===== src/rtl/cpu_muldiv_iter_if.sv =====
// cpu_muldiv_iter_if: start/busy/done handshake and operand/result bus
// between the CPU pipeline (master) and the iterative M-extension unit (slave).
interface cpu_muldiv_iter_if #(
    parameter int DATA_WIDTH = 32
);
    logic                  MD_Start;
    logic                  MD_Flush;
    logic [2:0]            MD_Funct3;
    logic [DATA_WIDTH-1:0] MD_Op1;
    logic [DATA_WIDTH-1:0] MD_Op2;
    logic                  MD_Busy;
    logic                  MD_Done;
    logic [DATA_WIDTH-1:0] MD_Result;

    // CPU side: issues requests, stalls on busy, collects the result
    modport master (
        output MD_Start,
        output MD_Flush,
        output MD_Funct3,
        output MD_Op1,
        output MD_Op2,
        input  MD_Busy,
        input  MD_Done,
        input  MD_Result
    );

    // Unit side: consumes requests, reports progress and result
    modport slave (
        input  MD_Start,
        input  MD_Flush,
        input  MD_Funct3,
        input  MD_Op1,
        input  MD_Op2,
        output MD_Busy,
        output MD_Done,
        output MD_Result
    );
endinterface


===== src/rtl/cpu_muldiv_iter.sv =====
// cpu_muldiv_iter: iterative RV32M multiply/divide unit.
// Operands are reduced to magnitudes when a request is accepted; the core
// then resolves one multiplier bit (shift-add) or one quotient bit
// (restoring division) per cycle and re-applies the sign on the last step.
// Divide-by-zero and signed overflow skip the iteration and go straight to
// DONE with a preloaded result. All outputs come straight from flops.
module cpu_muldiv_iter #(
    parameter int DATA_WIDTH = 32,
    parameter int CNT_WIDTH  = $clog2(DATA_WIDTH) + 1
) (
    input  logic              CPU_clk,
    input  logic              CPU_rst_n,
    cpu_muldiv_iter_if.slave  md
);
    localparam int W = DATA_WIDTH;

    localparam logic [W-1:0]         ZERO_W   = {W{1'b0}};
    localparam logic [W-1:0]         ONES_W   = {W{1'b1}};
    localparam logic [W-1:0]         MIN_W    = {1'b1, {(W-1){1'b0}}};
    localparam logic [2*W-1:0]       ZERO_2W  = {(2*W){1'b0}};
    localparam logic [W:0]           ZERO_W1  = {(W+1){1'b0}};
    localparam logic [CNT_WIDTH-1:0] CNT_ZERO = {CNT_WIDTH{1'b0}};
    localparam logic [CNT_WIDTH-1:0] CNT_ONE  = {{(CNT_WIDTH-1){1'b0}}, 1'b1};
    localparam logic [CNT_WIDTH-1:0] CNT_LAST = CNT_WIDTH'(W - 1);

    typedef enum logic [1:0] {
        ST_IDLE = 2'd0,
        ST_MUL  = 2'd1,
        ST_DIV  = 2'd2,
        ST_DONE = 2'd3
    } state_t;

    // Two's complement negation of a W-bit value
    function automatic logic [W-1:0] neg_w(input logic [W-1:0] v);
        return ~v + {{(W-1){1'b0}}, 1'b1};
    endfunction

    // Two's complement negation of a 2W-bit value
    function automatic logic [2*W-1:0] neg_2w(input logic [2*W-1:0] v);
        return ~v + {{(2*W-1){1'b0}}, 1'b1};
    endfunction

    // Architectural and working state
    state_t                 state_q;
    logic [2:0]             funct3_q;
    logic [W-1:0]           mcand_q;     // multiplicand (MUL) or divisor (DIV) magnitude
    logic [2*W-1:0]         acc_q;       // {high, multiplier} for MUL; low half is dividend/quotient for DIV
    logic [W:0]             rem_q;       // partial remainder of the restoring divider
    logic [CNT_WIDTH-1:0]   cnt_q;
    logic                   neg_res_q;   // product/quotient must be negated
    logic                   neg_rem_q;   // remainder must be negated (dividend was negative)
    logic [W-1:0]           res_q;       // final result staged for DONE
    logic                   busy_q;
    logic                   done_q;
    logic [W-1:0]           result_q;

    // Request decode, computed from the live inputs and used only in IDLE
    logic                   op1_signed_s;
    logic                   op2_signed_s;
    logic                   op1_neg_s;
    logic                   op2_neg_s;
    logic [W-1:0]           op1_mag_s;
    logic [W-1:0]           op2_mag_s;
    logic                   div_zero_s;
    logic                   div_ovf_s;
    logic                   special_s;
    logic [W-1:0]           special_res_s;

    // Iteration datapath
    logic [W:0]             mul_sum_s;
    logic [2*W-1:0]         mul_acc_s;
    logic [2*W-1:0]         mul_prod_s;
    logic [W-1:0]           mul_result_s;
    logic [W+1:0]           div_trial_s;
    logic [W+1:0]           div_diff_s;
    logic                   div_bit_s;
    logic [W:0]             div_rem_s;
    logic [W-1:0]           div_quo_s;
    logic [W-1:0]           div_result_s;
    logic [W-1:0]           iter_result_s;

    // Decode operand signedness, magnitudes and the divider special cases
    always_comb begin
        op1_signed_s  = 1'b0;
        op2_signed_s  = 1'b0;
        op1_mag_s     = md.MD_Op1;
        op2_mag_s     = md.MD_Op2;
        special_res_s = ONES_W;
        case (md.MD_Funct3)
            3'b000, 3'b001, 3'b100, 3'b110: begin
                op1_signed_s = 1'b1;
                op2_signed_s = 1'b1;
            end
            3'b010: begin
                op1_signed_s = 1'b1;
                op2_signed_s = 1'b0;
            end
            default: begin
                op1_signed_s = 1'b0;
                op2_signed_s = 1'b0;
            end
        endcase
        op1_neg_s = op1_signed_s & md.MD_Op1[W-1];
        op2_neg_s = op2_signed_s & md.MD_Op2[W-1];
        if (op1_neg_s) begin
            op1_mag_s = neg_w(md.MD_Op1);
        end else begin
            op1_mag_s = md.MD_Op1;
        end
        if (op2_neg_s) begin
            op2_mag_s = neg_w(md.MD_Op2);
        end else begin
            op2_mag_s = md.MD_Op2;
        end
        div_zero_s = (md.MD_Op2 == ZERO_W);
        // Only the signed forms (DIV/REM, funct3[0]=0) can overflow
        div_ovf_s  = ~md.MD_Funct3[0] & (md.MD_Op1 == MIN_W) & (md.MD_Op2 == ONES_W);
        special_s  = md.MD_Funct3[2] & (div_zero_s | div_ovf_s);
        if (div_zero_s) begin
            if (md.MD_Funct3[1]) begin
                special_res_s = md.MD_Op1;
            end else begin
                special_res_s = ONES_W;
            end
        end else begin
            if (md.MD_Funct3[1]) begin
                special_res_s = ZERO_W;
            end else begin
                special_res_s = MIN_W;
            end
        end
    end

    // One shift-add step: add the multiplicand into the high half when the
    // current multiplier LSB is set, then shift the whole accumulator right
    always_comb begin
        if (acc_q[0]) begin
            mul_sum_s = {1'b0, acc_q[2*W-1:W]} + {1'b0, mcand_q};
        end else begin
            mul_sum_s = {1'b0, acc_q[2*W-1:W]};
        end
        mul_acc_s = {mul_sum_s, acc_q[W-1:1]};
        if (neg_res_q) begin
            mul_prod_s = neg_2w(mul_acc_s);
        end else begin
            mul_prod_s = mul_acc_s;
        end
        if (funct3_q[1:0] == 2'b00) begin
            mul_result_s = mul_prod_s[W-1:0];
        end else begin
            mul_result_s = mul_prod_s[2*W-1:W];
        end
    end

    // One restoring-division step: shift in the next dividend bit, try to
    // subtract the divisor, keep the difference only if it did not go negative
    always_comb begin
        div_trial_s = {rem_q, acc_q[W-1]};
        div_diff_s  = div_trial_s - {2'b00, mcand_q};
        div_bit_s   = ~div_diff_s[W+1];
        if (div_bit_s) begin
            div_rem_s = div_diff_s[W:0];
        end else begin
            div_rem_s = div_trial_s[W:0];
        end
        div_quo_s = {acc_q[W-2:0], div_bit_s};
        if (funct3_q[1]) begin
            if (neg_rem_q) begin
                div_result_s = neg_w(div_rem_s[W-1:0]);
            end else begin
                div_result_s = div_rem_s[W-1:0];
            end
        end else begin
            if (neg_res_q) begin
                div_result_s = neg_w(div_quo_s);
            end else begin
                div_result_s = div_quo_s;
            end
        end
        if (funct3_q[2]) begin
            iter_result_s = div_result_s;
        end else begin
            iter_result_s = mul_result_s;
        end
    end

    // Control FSM with all working registers and registered outputs
    always_ff @(posedge CPU_clk or negedge CPU_rst_n) begin
        if (!CPU_rst_n) begin
            state_q   <= ST_IDLE;
            funct3_q  <= 3'b000;
            mcand_q   <= ZERO_W;
            acc_q     <= ZERO_2W;
            rem_q     <= ZERO_W1;
            cnt_q     <= CNT_ZERO;
            neg_res_q <= 1'b0;
            neg_rem_q <= 1'b0;
            res_q     <= ZERO_W;
            busy_q    <= 1'b0;
            done_q    <= 1'b0;
            result_q  <= ZERO_W;
        end else begin
            case (state_q)
                ST_IDLE: begin
                    done_q <= 1'b0;
                    // Flush wins over a simultaneous start
                    if (md.MD_Start && !md.MD_Flush) begin
                        funct3_q  <= md.MD_Funct3;
                        cnt_q     <= CNT_ZERO;
                        rem_q     <= ZERO_W1;
                        neg_res_q <= op1_neg_s ^ op2_neg_s;
                        neg_rem_q <= op1_neg_s;
                        if (md.MD_Funct3[2]) begin
                            mcand_q <= op2_mag_s;
                            acc_q   <= {ZERO_W, op1_mag_s};
                        end else begin
                            mcand_q <= op1_mag_s;
                            acc_q   <= {ZERO_W, op2_mag_s};
                        end
                        if (special_s) begin
                            res_q   <= special_res_s;
                            busy_q  <= 1'b0;
                            state_q <= ST_DONE;
                        end else if (md.MD_Funct3[2]) begin
                            busy_q  <= 1'b1;
                            state_q <= ST_DIV;
                        end else begin
                            busy_q  <= 1'b1;
                            state_q <= ST_MUL;
                        end
                    end else begin
                        busy_q  <= 1'b0;
                        state_q <= ST_IDLE;
                    end
                end
                ST_MUL: begin
                    done_q <= 1'b0;
                    if (md.MD_Flush) begin
                        busy_q  <= 1'b0;
                        state_q <= ST_IDLE;
                    end else begin
                        acc_q <= mul_acc_s;
                        cnt_q <= cnt_q + CNT_ONE;
                        if (cnt_q == CNT_LAST) begin
                            res_q   <= iter_result_s;
                            busy_q  <= 1'b0;
                            state_q <= ST_DONE;
                        end else begin
                            busy_q  <= 1'b1;
                            state_q <= ST_MUL;
                        end
                    end
                end
                ST_DIV: begin
                    done_q <= 1'b0;
                    if (md.MD_Flush) begin
                        busy_q  <= 1'b0;
                        state_q <= ST_IDLE;
                    end else begin
                        acc_q <= {acc_q[2*W-1:W], div_quo_s};
                        rem_q <= div_rem_s;
                        cnt_q <= cnt_q + CNT_ONE;
                        if (cnt_q == CNT_LAST) begin
                            res_q   <= iter_result_s;
                            busy_q  <= 1'b0;
                            state_q <= ST_DONE;
                        end else begin
                            busy_q  <= 1'b1;
                            state_q <= ST_DIV;
                        end
                    end
                end
                ST_DONE: begin
                    // Start and flush are both ignored here
                    result_q <= res_q;
                    done_q   <= 1'b1;
                    busy_q   <= 1'b0;
                    state_q  <= ST_IDLE;
                end
                default: begin
                    done_q  <= 1'b0;
                    busy_q  <= 1'b0;
                    state_q <= ST_IDLE;
                end
            endcase
        end
    end

    assign md.MD_Busy   = busy_q;
    assign md.MD_Done   = done_q;
    assign md.MD_Result = result_q;

endmodule


===== src/flat_wrapper.sv =====
// flat-port wrapper written by rule: the top's interface ports become plain ports
module cpu_muldiv_iter_flat 
#(
    parameter int DATA_WIDTH = 32,
    parameter int CNT_WIDTH  = $clog2(DATA_WIDTH) + 1
)
  (CPU_clk, CPU_rst_n, md_MD_Start, md_MD_Flush, md_MD_Funct3, md_MD_Op1, md_MD_Op2, md_MD_Busy, md_MD_Done, md_MD_Result);
  cpu_muldiv_iter_if #(.DATA_WIDTH(DATA_WIDTH)) md_i ();
  input  logic CPU_clk;
  input  logic CPU_rst_n;
  input wire logic [$bits(md_i.MD_Start)-1:0] md_MD_Start;
  input wire logic [$bits(md_i.MD_Flush)-1:0] md_MD_Flush;
  input wire logic [$bits(md_i.MD_Funct3)-1:0] md_MD_Funct3;
  input wire logic [$bits(md_i.MD_Op1)-1:0] md_MD_Op1;
  input wire logic [$bits(md_i.MD_Op2)-1:0] md_MD_Op2;
  output wire logic [$bits(md_i.MD_Busy)-1:0] md_MD_Busy;
  output wire logic [$bits(md_i.MD_Done)-1:0] md_MD_Done;
  output wire logic [$bits(md_i.MD_Result)-1:0] md_MD_Result;
  assign md_i.MD_Start = md_MD_Start;
  assign md_i.MD_Flush = md_MD_Flush;
  assign md_i.MD_Funct3 = md_MD_Funct3;
  assign md_i.MD_Op1 = md_MD_Op1;
  assign md_i.MD_Op2 = md_MD_Op2;
  assign md_MD_Busy = md_i.MD_Busy;
  assign md_MD_Done = md_i.MD_Done;
  assign md_MD_Result = md_i.MD_Result;
  cpu_muldiv_iter #(.DATA_WIDTH(DATA_WIDTH), .CNT_WIDTH(CNT_WIDTH)) u_core (.CPU_clk(CPU_clk), .CPU_rst_n(CPU_rst_n), .md(md_i));
endmodule

===== config.mk =====
export PLATFORM = ihp-sg13g2
export DESIGN_NAME = cpu_muldiv_iter_flat
export DESIGN_NICKNAME = d
export VERILOG_FILES = /design/src/rtl/cpu_muldiv_iter_if.sv /design/src/rtl/cpu_muldiv_iter.sv /design/src/flat_wrapper.sv
export SDC_FILE = /design/constraint.sdc
export NUM_CORES = 1
export LEC_CHECK = 0
export ABC_AREA = 1
export BUFFER_PORTS_ARGS = -buffer_cell sg13g2_buf_2
export CORE_MARGIN = 20
export CORE_UTILIZATION = 55
export DETAILED_ROUTE_END_ITERATION = 10
export HOLD_SLACK_MARGIN = 0.08
export PLACE_DENSITY_LB_ADDON = 0.25
export SLEW_MARGIN = 20
export SYNTH_ARGS = -nofsm -noshare
export SYNTH_HDL_FRONTEND = slang
export SYNTH_SLANG_ARGS = --single-unit
export TNS_END_PERCENT = 50

===== constraint.sdc =====
create_clock -name CPU_clk -period 5.5 [get_ports CPU_clk]
set_input_delay 1.1 -clock CPU_clk [delete_from_list [all_inputs] [get_ports CPU_clk]]
set_output_delay 1.1 -clock CPU_clk [all_outputs]
set_load 0.005 [all_outputs]

==> results of run 1 <==
metrics by stage:
| step | total power, mW | cell area [um2] |
|---|---|---|
| floorplan | 5.281 | 32180 |
| global placement | 5.960 | 32730 |
| detailed placement | 6.059 | 32730 |
| CTS | 7.326 | 34120 |
| global route | 7.803 | 34130 |
| finish | 7.404 | 34130 |
path summary, 6_finish.rpt:
check / startpoint / endpoint / slack, ns / cells after the start
max: md_MD_Op1[1] / u_core.res_q[23] / 0.38 / 40
min: u_core.md.MD_Result[14] / u_core.md.MD_Result[14] / 0.29 / 2
max reg2reg: u_core.acc_q[1] / u_core.res_q[31] / 0.43 / 55
min reg2reg: u_core.md.MD_Result[14] / u_core.md.MD_Result[14] / 0.29 / 2
max in group asynchronous: CPU_rst_n / u_core.acc_q[45] / 3.14 / 6
min in group asynchronous: CPU_rst_n / u_core.cnt_q[4] / 1.02 / 1
power groups by stage:
stage / clock (mW) / sequential, mW / combinational, mW
3_5_place_dp: 0 / 3.00 / 3.06
6_report: 1.27 / 2.99 / 3.14
2_1_floorplan: 0 / 2.84 / 2.44
3_3_place_gp: 0 / 2.99 / 2.97
4_1_cts: 1.26 / 2.98 / 3.08
5_1_grt: 1.31 / 3.03 / 3.47
layout by cell type (no fill, tap or decap), types with 5 or more instances in the layout:
| master | count |
|---|---|
| a21o_1 | 17 |
| xor2_1 | 27 |
| buf_2 | 113 |
| a21oi_1 | 251 |
| inv_1 | 327 |
| a221oi_1 | 34 |
| dfrbpq_1 | 208 |
| nor2_1 | 278 |
| nor2_2 | 26 |
| a22oi_1 | 89 |
| buf_16 | 28 |
| nand2_2 | 34 |
| inv_2 | 14 |
| buf_8 | 5 |
| and2_1 | 21 |
| nor3_1 | 25 |
| nand3b_1 | 34 |
| nand2_1 | 458 |
| xnor2_1 | 101 |
| nand2b_1 | 58 |
| mux2_1 | 6 |
| a21oi_2 | 10 |
| nand4_1 | 20 |
| nor2b_1 | 33 |
| nor4_1 | 10 |
| nor3_2 | 6 |
| nand3_1 | 121 |
| buf_1 | 217 |
| o21ai_1 | 290 |
flip-flops by register name, indices dropped and copies added (netlist names):
name and flops:
u_core.acc_q 64, u_core.funct3_q 3, u_core.md.MD_Busy 1, u_core.md.MD_Result 32
u_core.rem_q 33, u_core.cnt_q 6, u_core.state_q 2, u_core.res_q 32
u_core.neg_rem_q 1, u_core.neg_res_q 1, u_core.mcand_q 32, u_core.md.MD_Done 1
cell families after synthesis:
kind of cell	share of synthesized area
and+or+nand+nor	0.2881
muxes	0.003383
xor gates and xnor gates	0.05774
buffers and inverters	0.1250
DFF	0.3167
AOI/OAI and AO/OA	0.2091
per-layer routing:
layer,vias to the layer above,track usage
Metal5,-,0
Metal4,39,0.01220
Metal3,1002,0.2074
Metal2,9051,0.3268
Metal1,9297,-
critical path, delay by kind of cell:
kind	cells	cell delay [ns]
compound gates	2	0.23
buf+inv	11	0.86
simple gates	27	3.10
final cells by class:
type                    count  area, um2
fillers                  3228      23360
multi-input cells        1956      17980
flip-flops and latches    208      10190
repair buffers            331       2615
inverters                 347       1961
clock buffers              33       1388
==> results.ini, run 1 <==
[floorplan]
fp-row-count=63
die_area_um2=79460
tap_cells=0
core-area_um2=57500
die_w_um=281.9
initial_utilization=0.5597
pin_count=105
die_h_um=281.9

[place]
dp_cells=2842
pre_cts_ws_ns=0.09064
place_congestion=0.5516
numPortBuffers=104
dp.final_hpwl_mm=68.53

[timing]
worst_slack_ns=0.3823
timing.hold.ws_ns=0.2870
slew_headroom=0.7566
tns_ns=0
setup_viol=0
drv_slew=0
timing.fmax_mhz=195.4
hold_violations=0
fin_crit_sh=0.9305
worst_pin_slew_ns=0.6103
rsz0062_at_grt=yes
finClkSkew_ns=0.009384
drv_fanout=0
fin_crit_ns=5.118

[finish]
nNetsFinal=2946
antenna_cells=0
layout-drive-gt1-share=0.08591
fin_cells=2875
syn_to_final_growth_pct=6.067
utilization=0.5936

[power]
p_int_mw=4.620
p_switching_mw=2.782
swShare=0.3758
leakage_nw=1622
pwr_density_cell_nw_per_um2=216.9
power_frac_seq=0.404
ir_drop_mv=8.218
clockPowerShare=0.172
comb_power_share=0.424

[synthesis]
yosysTopAreaCell=dfrbpq_1
syn_area_per_cell_um2=11.82
yosysTopAreaCellShare=0.3167
synthesis.area_um2=32180
synthFlopType=dfrbpq_1
ys_ff_latch=208
synthesis.nets=2794
syn_inst=2723
yosysWarnings=1
synth_area_leaders=dfrbpq_1 (32%), nand2_1 (10%), o21ai_1 (8.2%)
yosysMostFrequentCell=nand2_1
yosysUniqueCellTypes=37
ys_seq_area_frac=0.3167
synth_common_cells=nand2_1 (459), inv_1 (327), o21ai_1 (290)

[setup_path]
critical_path_class=in2reg
crit_arrival_ns=5.31
worst_path_largest_cell_delay_ns=0.16
endpoint_kind=register
critPathRequiredTime_ns=5.69
cp-start-kind=input pin
crit_fanout=8
crit_slowest_cell=nor2b_1

[detailed_routing]
vias_per_cell=6.744
drt-initial-drc-count=1439
via_count=19389
avgRoutedWirePerCell_um=28.92
dr.max_layer_used=Metal5
first_pass_iters=5
wl_metal2_mm=40.07
ant_nets=0
wl_metal3_mm=35.83
drt_wl_total_mm=83.15
metal4WireLength_mm=6.958
route.detailed.drc=0

[run_status]
status=finished, final reports clean

[run]
maxCapViolations=0

[global_route]
grt_overflow_total=0
grt_antenna_before_repair=0
grtUsageTotal=0.1332
grt_pass1_wl_mm=125.6
grt_pass1_vias=18181
grt_max_degree=9

[worst_hold_path]
holdCritPathClass=reg2reg

[clocking]
cts_setup_buffers=0
path_clk_slew_ns=0.03
clockBufferDepth=3
cts_num_sinks=208
numCtsBuffers=31
insertion_delay_ns=0.31
postCtsHoldBufs=0
cts_tree=done
htree_num_levels=2
clockRootBuffer=buf_8
post_cts_resized=0

Power figures use the tool's default switching activity.
==> inputs of run 2 (changes only) <==
- ABC_AREA: 1 -> default
==> run 2 against run 1 <==
Cell count is 9.7% higher. Synthesized area rose by 22%. Sequential share of layout area shrank 4.2 points. Fmax up 21%. Via count up 17%. Combinational power is 26% higher. Critical endpoint is now u_core.res_q[31]. Setup slack improved by 0.87 ns. Flip-flop and latch count stayed put. Hold slack got worse by 0.0053 ns. Clock skew up 0.0070 ns. Routed wire length grew 18%.
==> results.ini, run 2 <==
[timing]
timing.hold.ws_ns=0.2817
fin_crit_sh=0.7717
hold_violations=0
worst_slack_ns=1.256
timing.fmax_mhz=235.6
fin_crit_ns=4.244
slew_headroom=0.7749
rsz0062_at_grt=no
worst_pin_slew_ns=0.5645
finClkSkew_ns=0.01637
drv_fanout=0
tns_ns=0
setup_viol=0
drv_slew=0

[run_status]
status=finished, final reports clean

[floorplan]
die_h_um=306.7
initial_utilization=0.5631
tap_cells=0
die_area_um2=94070
die_w_um=306.7
pin_count=105
core-area_um2=69480
fp-row-count=69

[place]
dp.final_hpwl_mm=80.92
pre_cts_ws_ns=1.071
numPortBuffers=104
place_congestion=0.5597

[setup_path]
r2r_slack_ns=1.32
cp-start-kind=input pin
critPathRequiredTime_ns=5.70
crit_fanout=8
worstPathCellList=buf_2 -> or4_1 -> nor4_2 -> nand3b_1 -> nor4_2 -> nand4_1 -> or4_1 -> nor4_2 -> nor2b_2 -> nand3b_1 -> nor4_2 -> nand2b_2 -> o21ai_1 -> nand2b_2 -> and2_1 -> buf_1 -> buf_1 -> a21oi_1 -> o21ai_1
r2r_end=u_core.res_q[25]
endpoint_kind=register
crit_arrival_ns=4.44
crit_slowest_cell=or4_1
crit_top_cell=nor4_2
reg2reg_depth=21
worst_path_largest_cell_delay_ns=0.25
reg2reg_from=u_core.mcand_q[15]
critical_path_class=in2reg

[synthesis]
synth_xor_xnor_area_share=0.08868
yosysMostFrequentCell=o21ai_1
syn_area_per_cell_um2=12.46
synth_common_cells=o21ai_1 (435), nand2_1 (387), buf_1 (287)
synthesis.area_um2=39120
synth_area_leaders=dfrbpq_1 (26%), o21ai_1 (10%), nand2_1 (7.2%)
synth_mux_area_frac=0.05616
syn_inst=3140
yosysTopAreaCellShare=0.2605
yosysUniqueCellTypes=41
ys_ff_latch=208
yosysTopAreaCell=dfrbpq_1
synth_comb_area_leader=simple AND/OR/NAND/NOR gates
synthesis.nets=3211
yosys.area_share.simple=0.2707
synth_compound_area_frac=0.2074
yosysWarnings=1
ys_seq_area_frac=0.2605
synthFlopType=dfrbpq_1

[global_route]
grt_overflow_total=0
grt_pass1_wl_mm=147.7
grtUsageTotal=0.1328
grt_max_degree=9
grt_antenna_before_repair=0
grt_pass1_vias=21062

[clocking]
cts_setup_buffers=0
insertion_delay_ns=0.32
cts_num_sinks=208
numCtsBuffers=31
clockRootBuffer=buf_8
postCtsHoldBufs=0
htree_num_levels=2
cts_tree=done
clockBufferDepth=3
post_cts_resized=0
path_clk_slew_ns=0.03

[detailed_routing]
vias_per_cell=7.186
via_count=22657
ant_nets=0
drt-initial-drc-count=2022
drt_wl_total_mm=98.31
avgRoutedWirePerCell_um=31.18
route.detailed.drc=0
first_pass_iters=5

[power]
ir_drop_mv=10.87
pwr_density_cell_nw_per_um2=203.5
leakage_nw=2044

[finish]
fillers=3956
final_cell_mix=o21ai_1 (435), nand2_1 (387), buf_1 (290)
layout-drive-gt1-share=0.05772
largest_register_ffs=64
antenna_cells=0
reg_top3=u_core.acc_q x64, u_core.rem_q x33
nNetsFinal=3224
layout_commonest_cell=o21ai_1
regMostFlops=u_core.acc_q
syn_to_final_growth_pct=1.489

[worst_hold_path]
holdPathStages=2
min_to=u_core.res_q[10]
holdCritPathClass=reg2reg
min_from=u_core.res_q[10]

[run]
maxCapViolations=0

-- run 2: changes by cell type after synthesis, moves of 46 or more --
cell | previous run | this run
buf_2 | 20 | 66
nand2_1 | 459 | 387
o21ai_1 | 290 | 435
buf_1 | 156 | 287
xnor2_1 | 101 | 158
inv_1 | 327 | 124
mux2_1 | 6 | 119
or2_1 | 1 | 53
xor2_1 | 27 | 81
-- run 2: worst max-delay path by stage --
| stage | from | endpoint | slack, ns | cells after the start |
|---|---|---|---|---|
| 3_3_place_gp | md_MD_Op2[0] | u_core.res_q[30] | 1.12 | 18 |
| 5_1_grt | md_MD_Op2[0] | u_core.res_q[14] | 1.03 | 19 |
| 3_5_place_dp | md_MD_Op2[0] | u_core.res_q[30] | 1.07 | 18 |
| 6_report | md_MD_Op2[0] | u_core.res_q[31] | 1.26 | 19 |
| 4_1_cts | u_core.mcand_q[15] | u_core.res_q[25] | 1.38 | 21 |
| 2_1_floorplan | md_MD_Op2[0] | u_core.res_q[10] | 1.77 | 23 |
-- run 2: cell families after synthesis --
logic type	Yosys count
XOR/XNOR	239
flip-flops	208
AND/OR/NAND/NOR	1207
AO/OA/AOI/OAI	824
buffers and inverters	542
multiplexers	120
-- run 2: metrics by stage --
step | instance area, um2 | util | power (mW) | std cells
final | 39710 | 0.5715 | 8.079 | 3153
after global routing | 39710 | 0.5715 | 8.535 | 3153
after CTS | 39710 | 0.5715 | 7.981 | 3153
after detailed placement | 38320 | 0.5515 | 6.704 | 3120
after global placement | 38320 | 0.5515 | 6.600 | 3120
after floorplan | 39120 | - | 5.818 | 3140
-- run 2: worst max-delay path, delay by kind of cell --
| family | cells | cell delay [ns] |
|---|---|---|
| AND/OR/NAND/NOR | 13 | 2.54 |
| buffers and inverters | 3 | 0.43 |
| AO/OA/AOI/OAI | 3 | 0.37 |
-- run 2: area by class of cell --
cell class	count	area, um2	area share
Inverter	128	707.6	0.01782
Timing Repair Buffer	394	3048	0.07677
Multi-Input combinational cell	2390	24370	0.6138
Sequential cell	208	10190	0.2566
Clock buffer	33	1388	0.03496
-- run 2: metal layers --
layer | GRT usage | up-vias | wire, um
Metal3 | 0.2199 | 1224 | 45460
Metal1 | - | 10795 | -
Metal5 | 0.0005827 | - | 361
Metal2 | 0.3133 | 10603 | 44420
Metal4 | 0.007006 | 35 | 8068
-- run 2: power by group --
part | switching (mW) | internal [mW] | total (mW)
logic | 2.53 | 1.43 | 3.96
clock network | 0.472 | 0.802 | 1.28
registers | 0.338 | 2.51 | 2.84
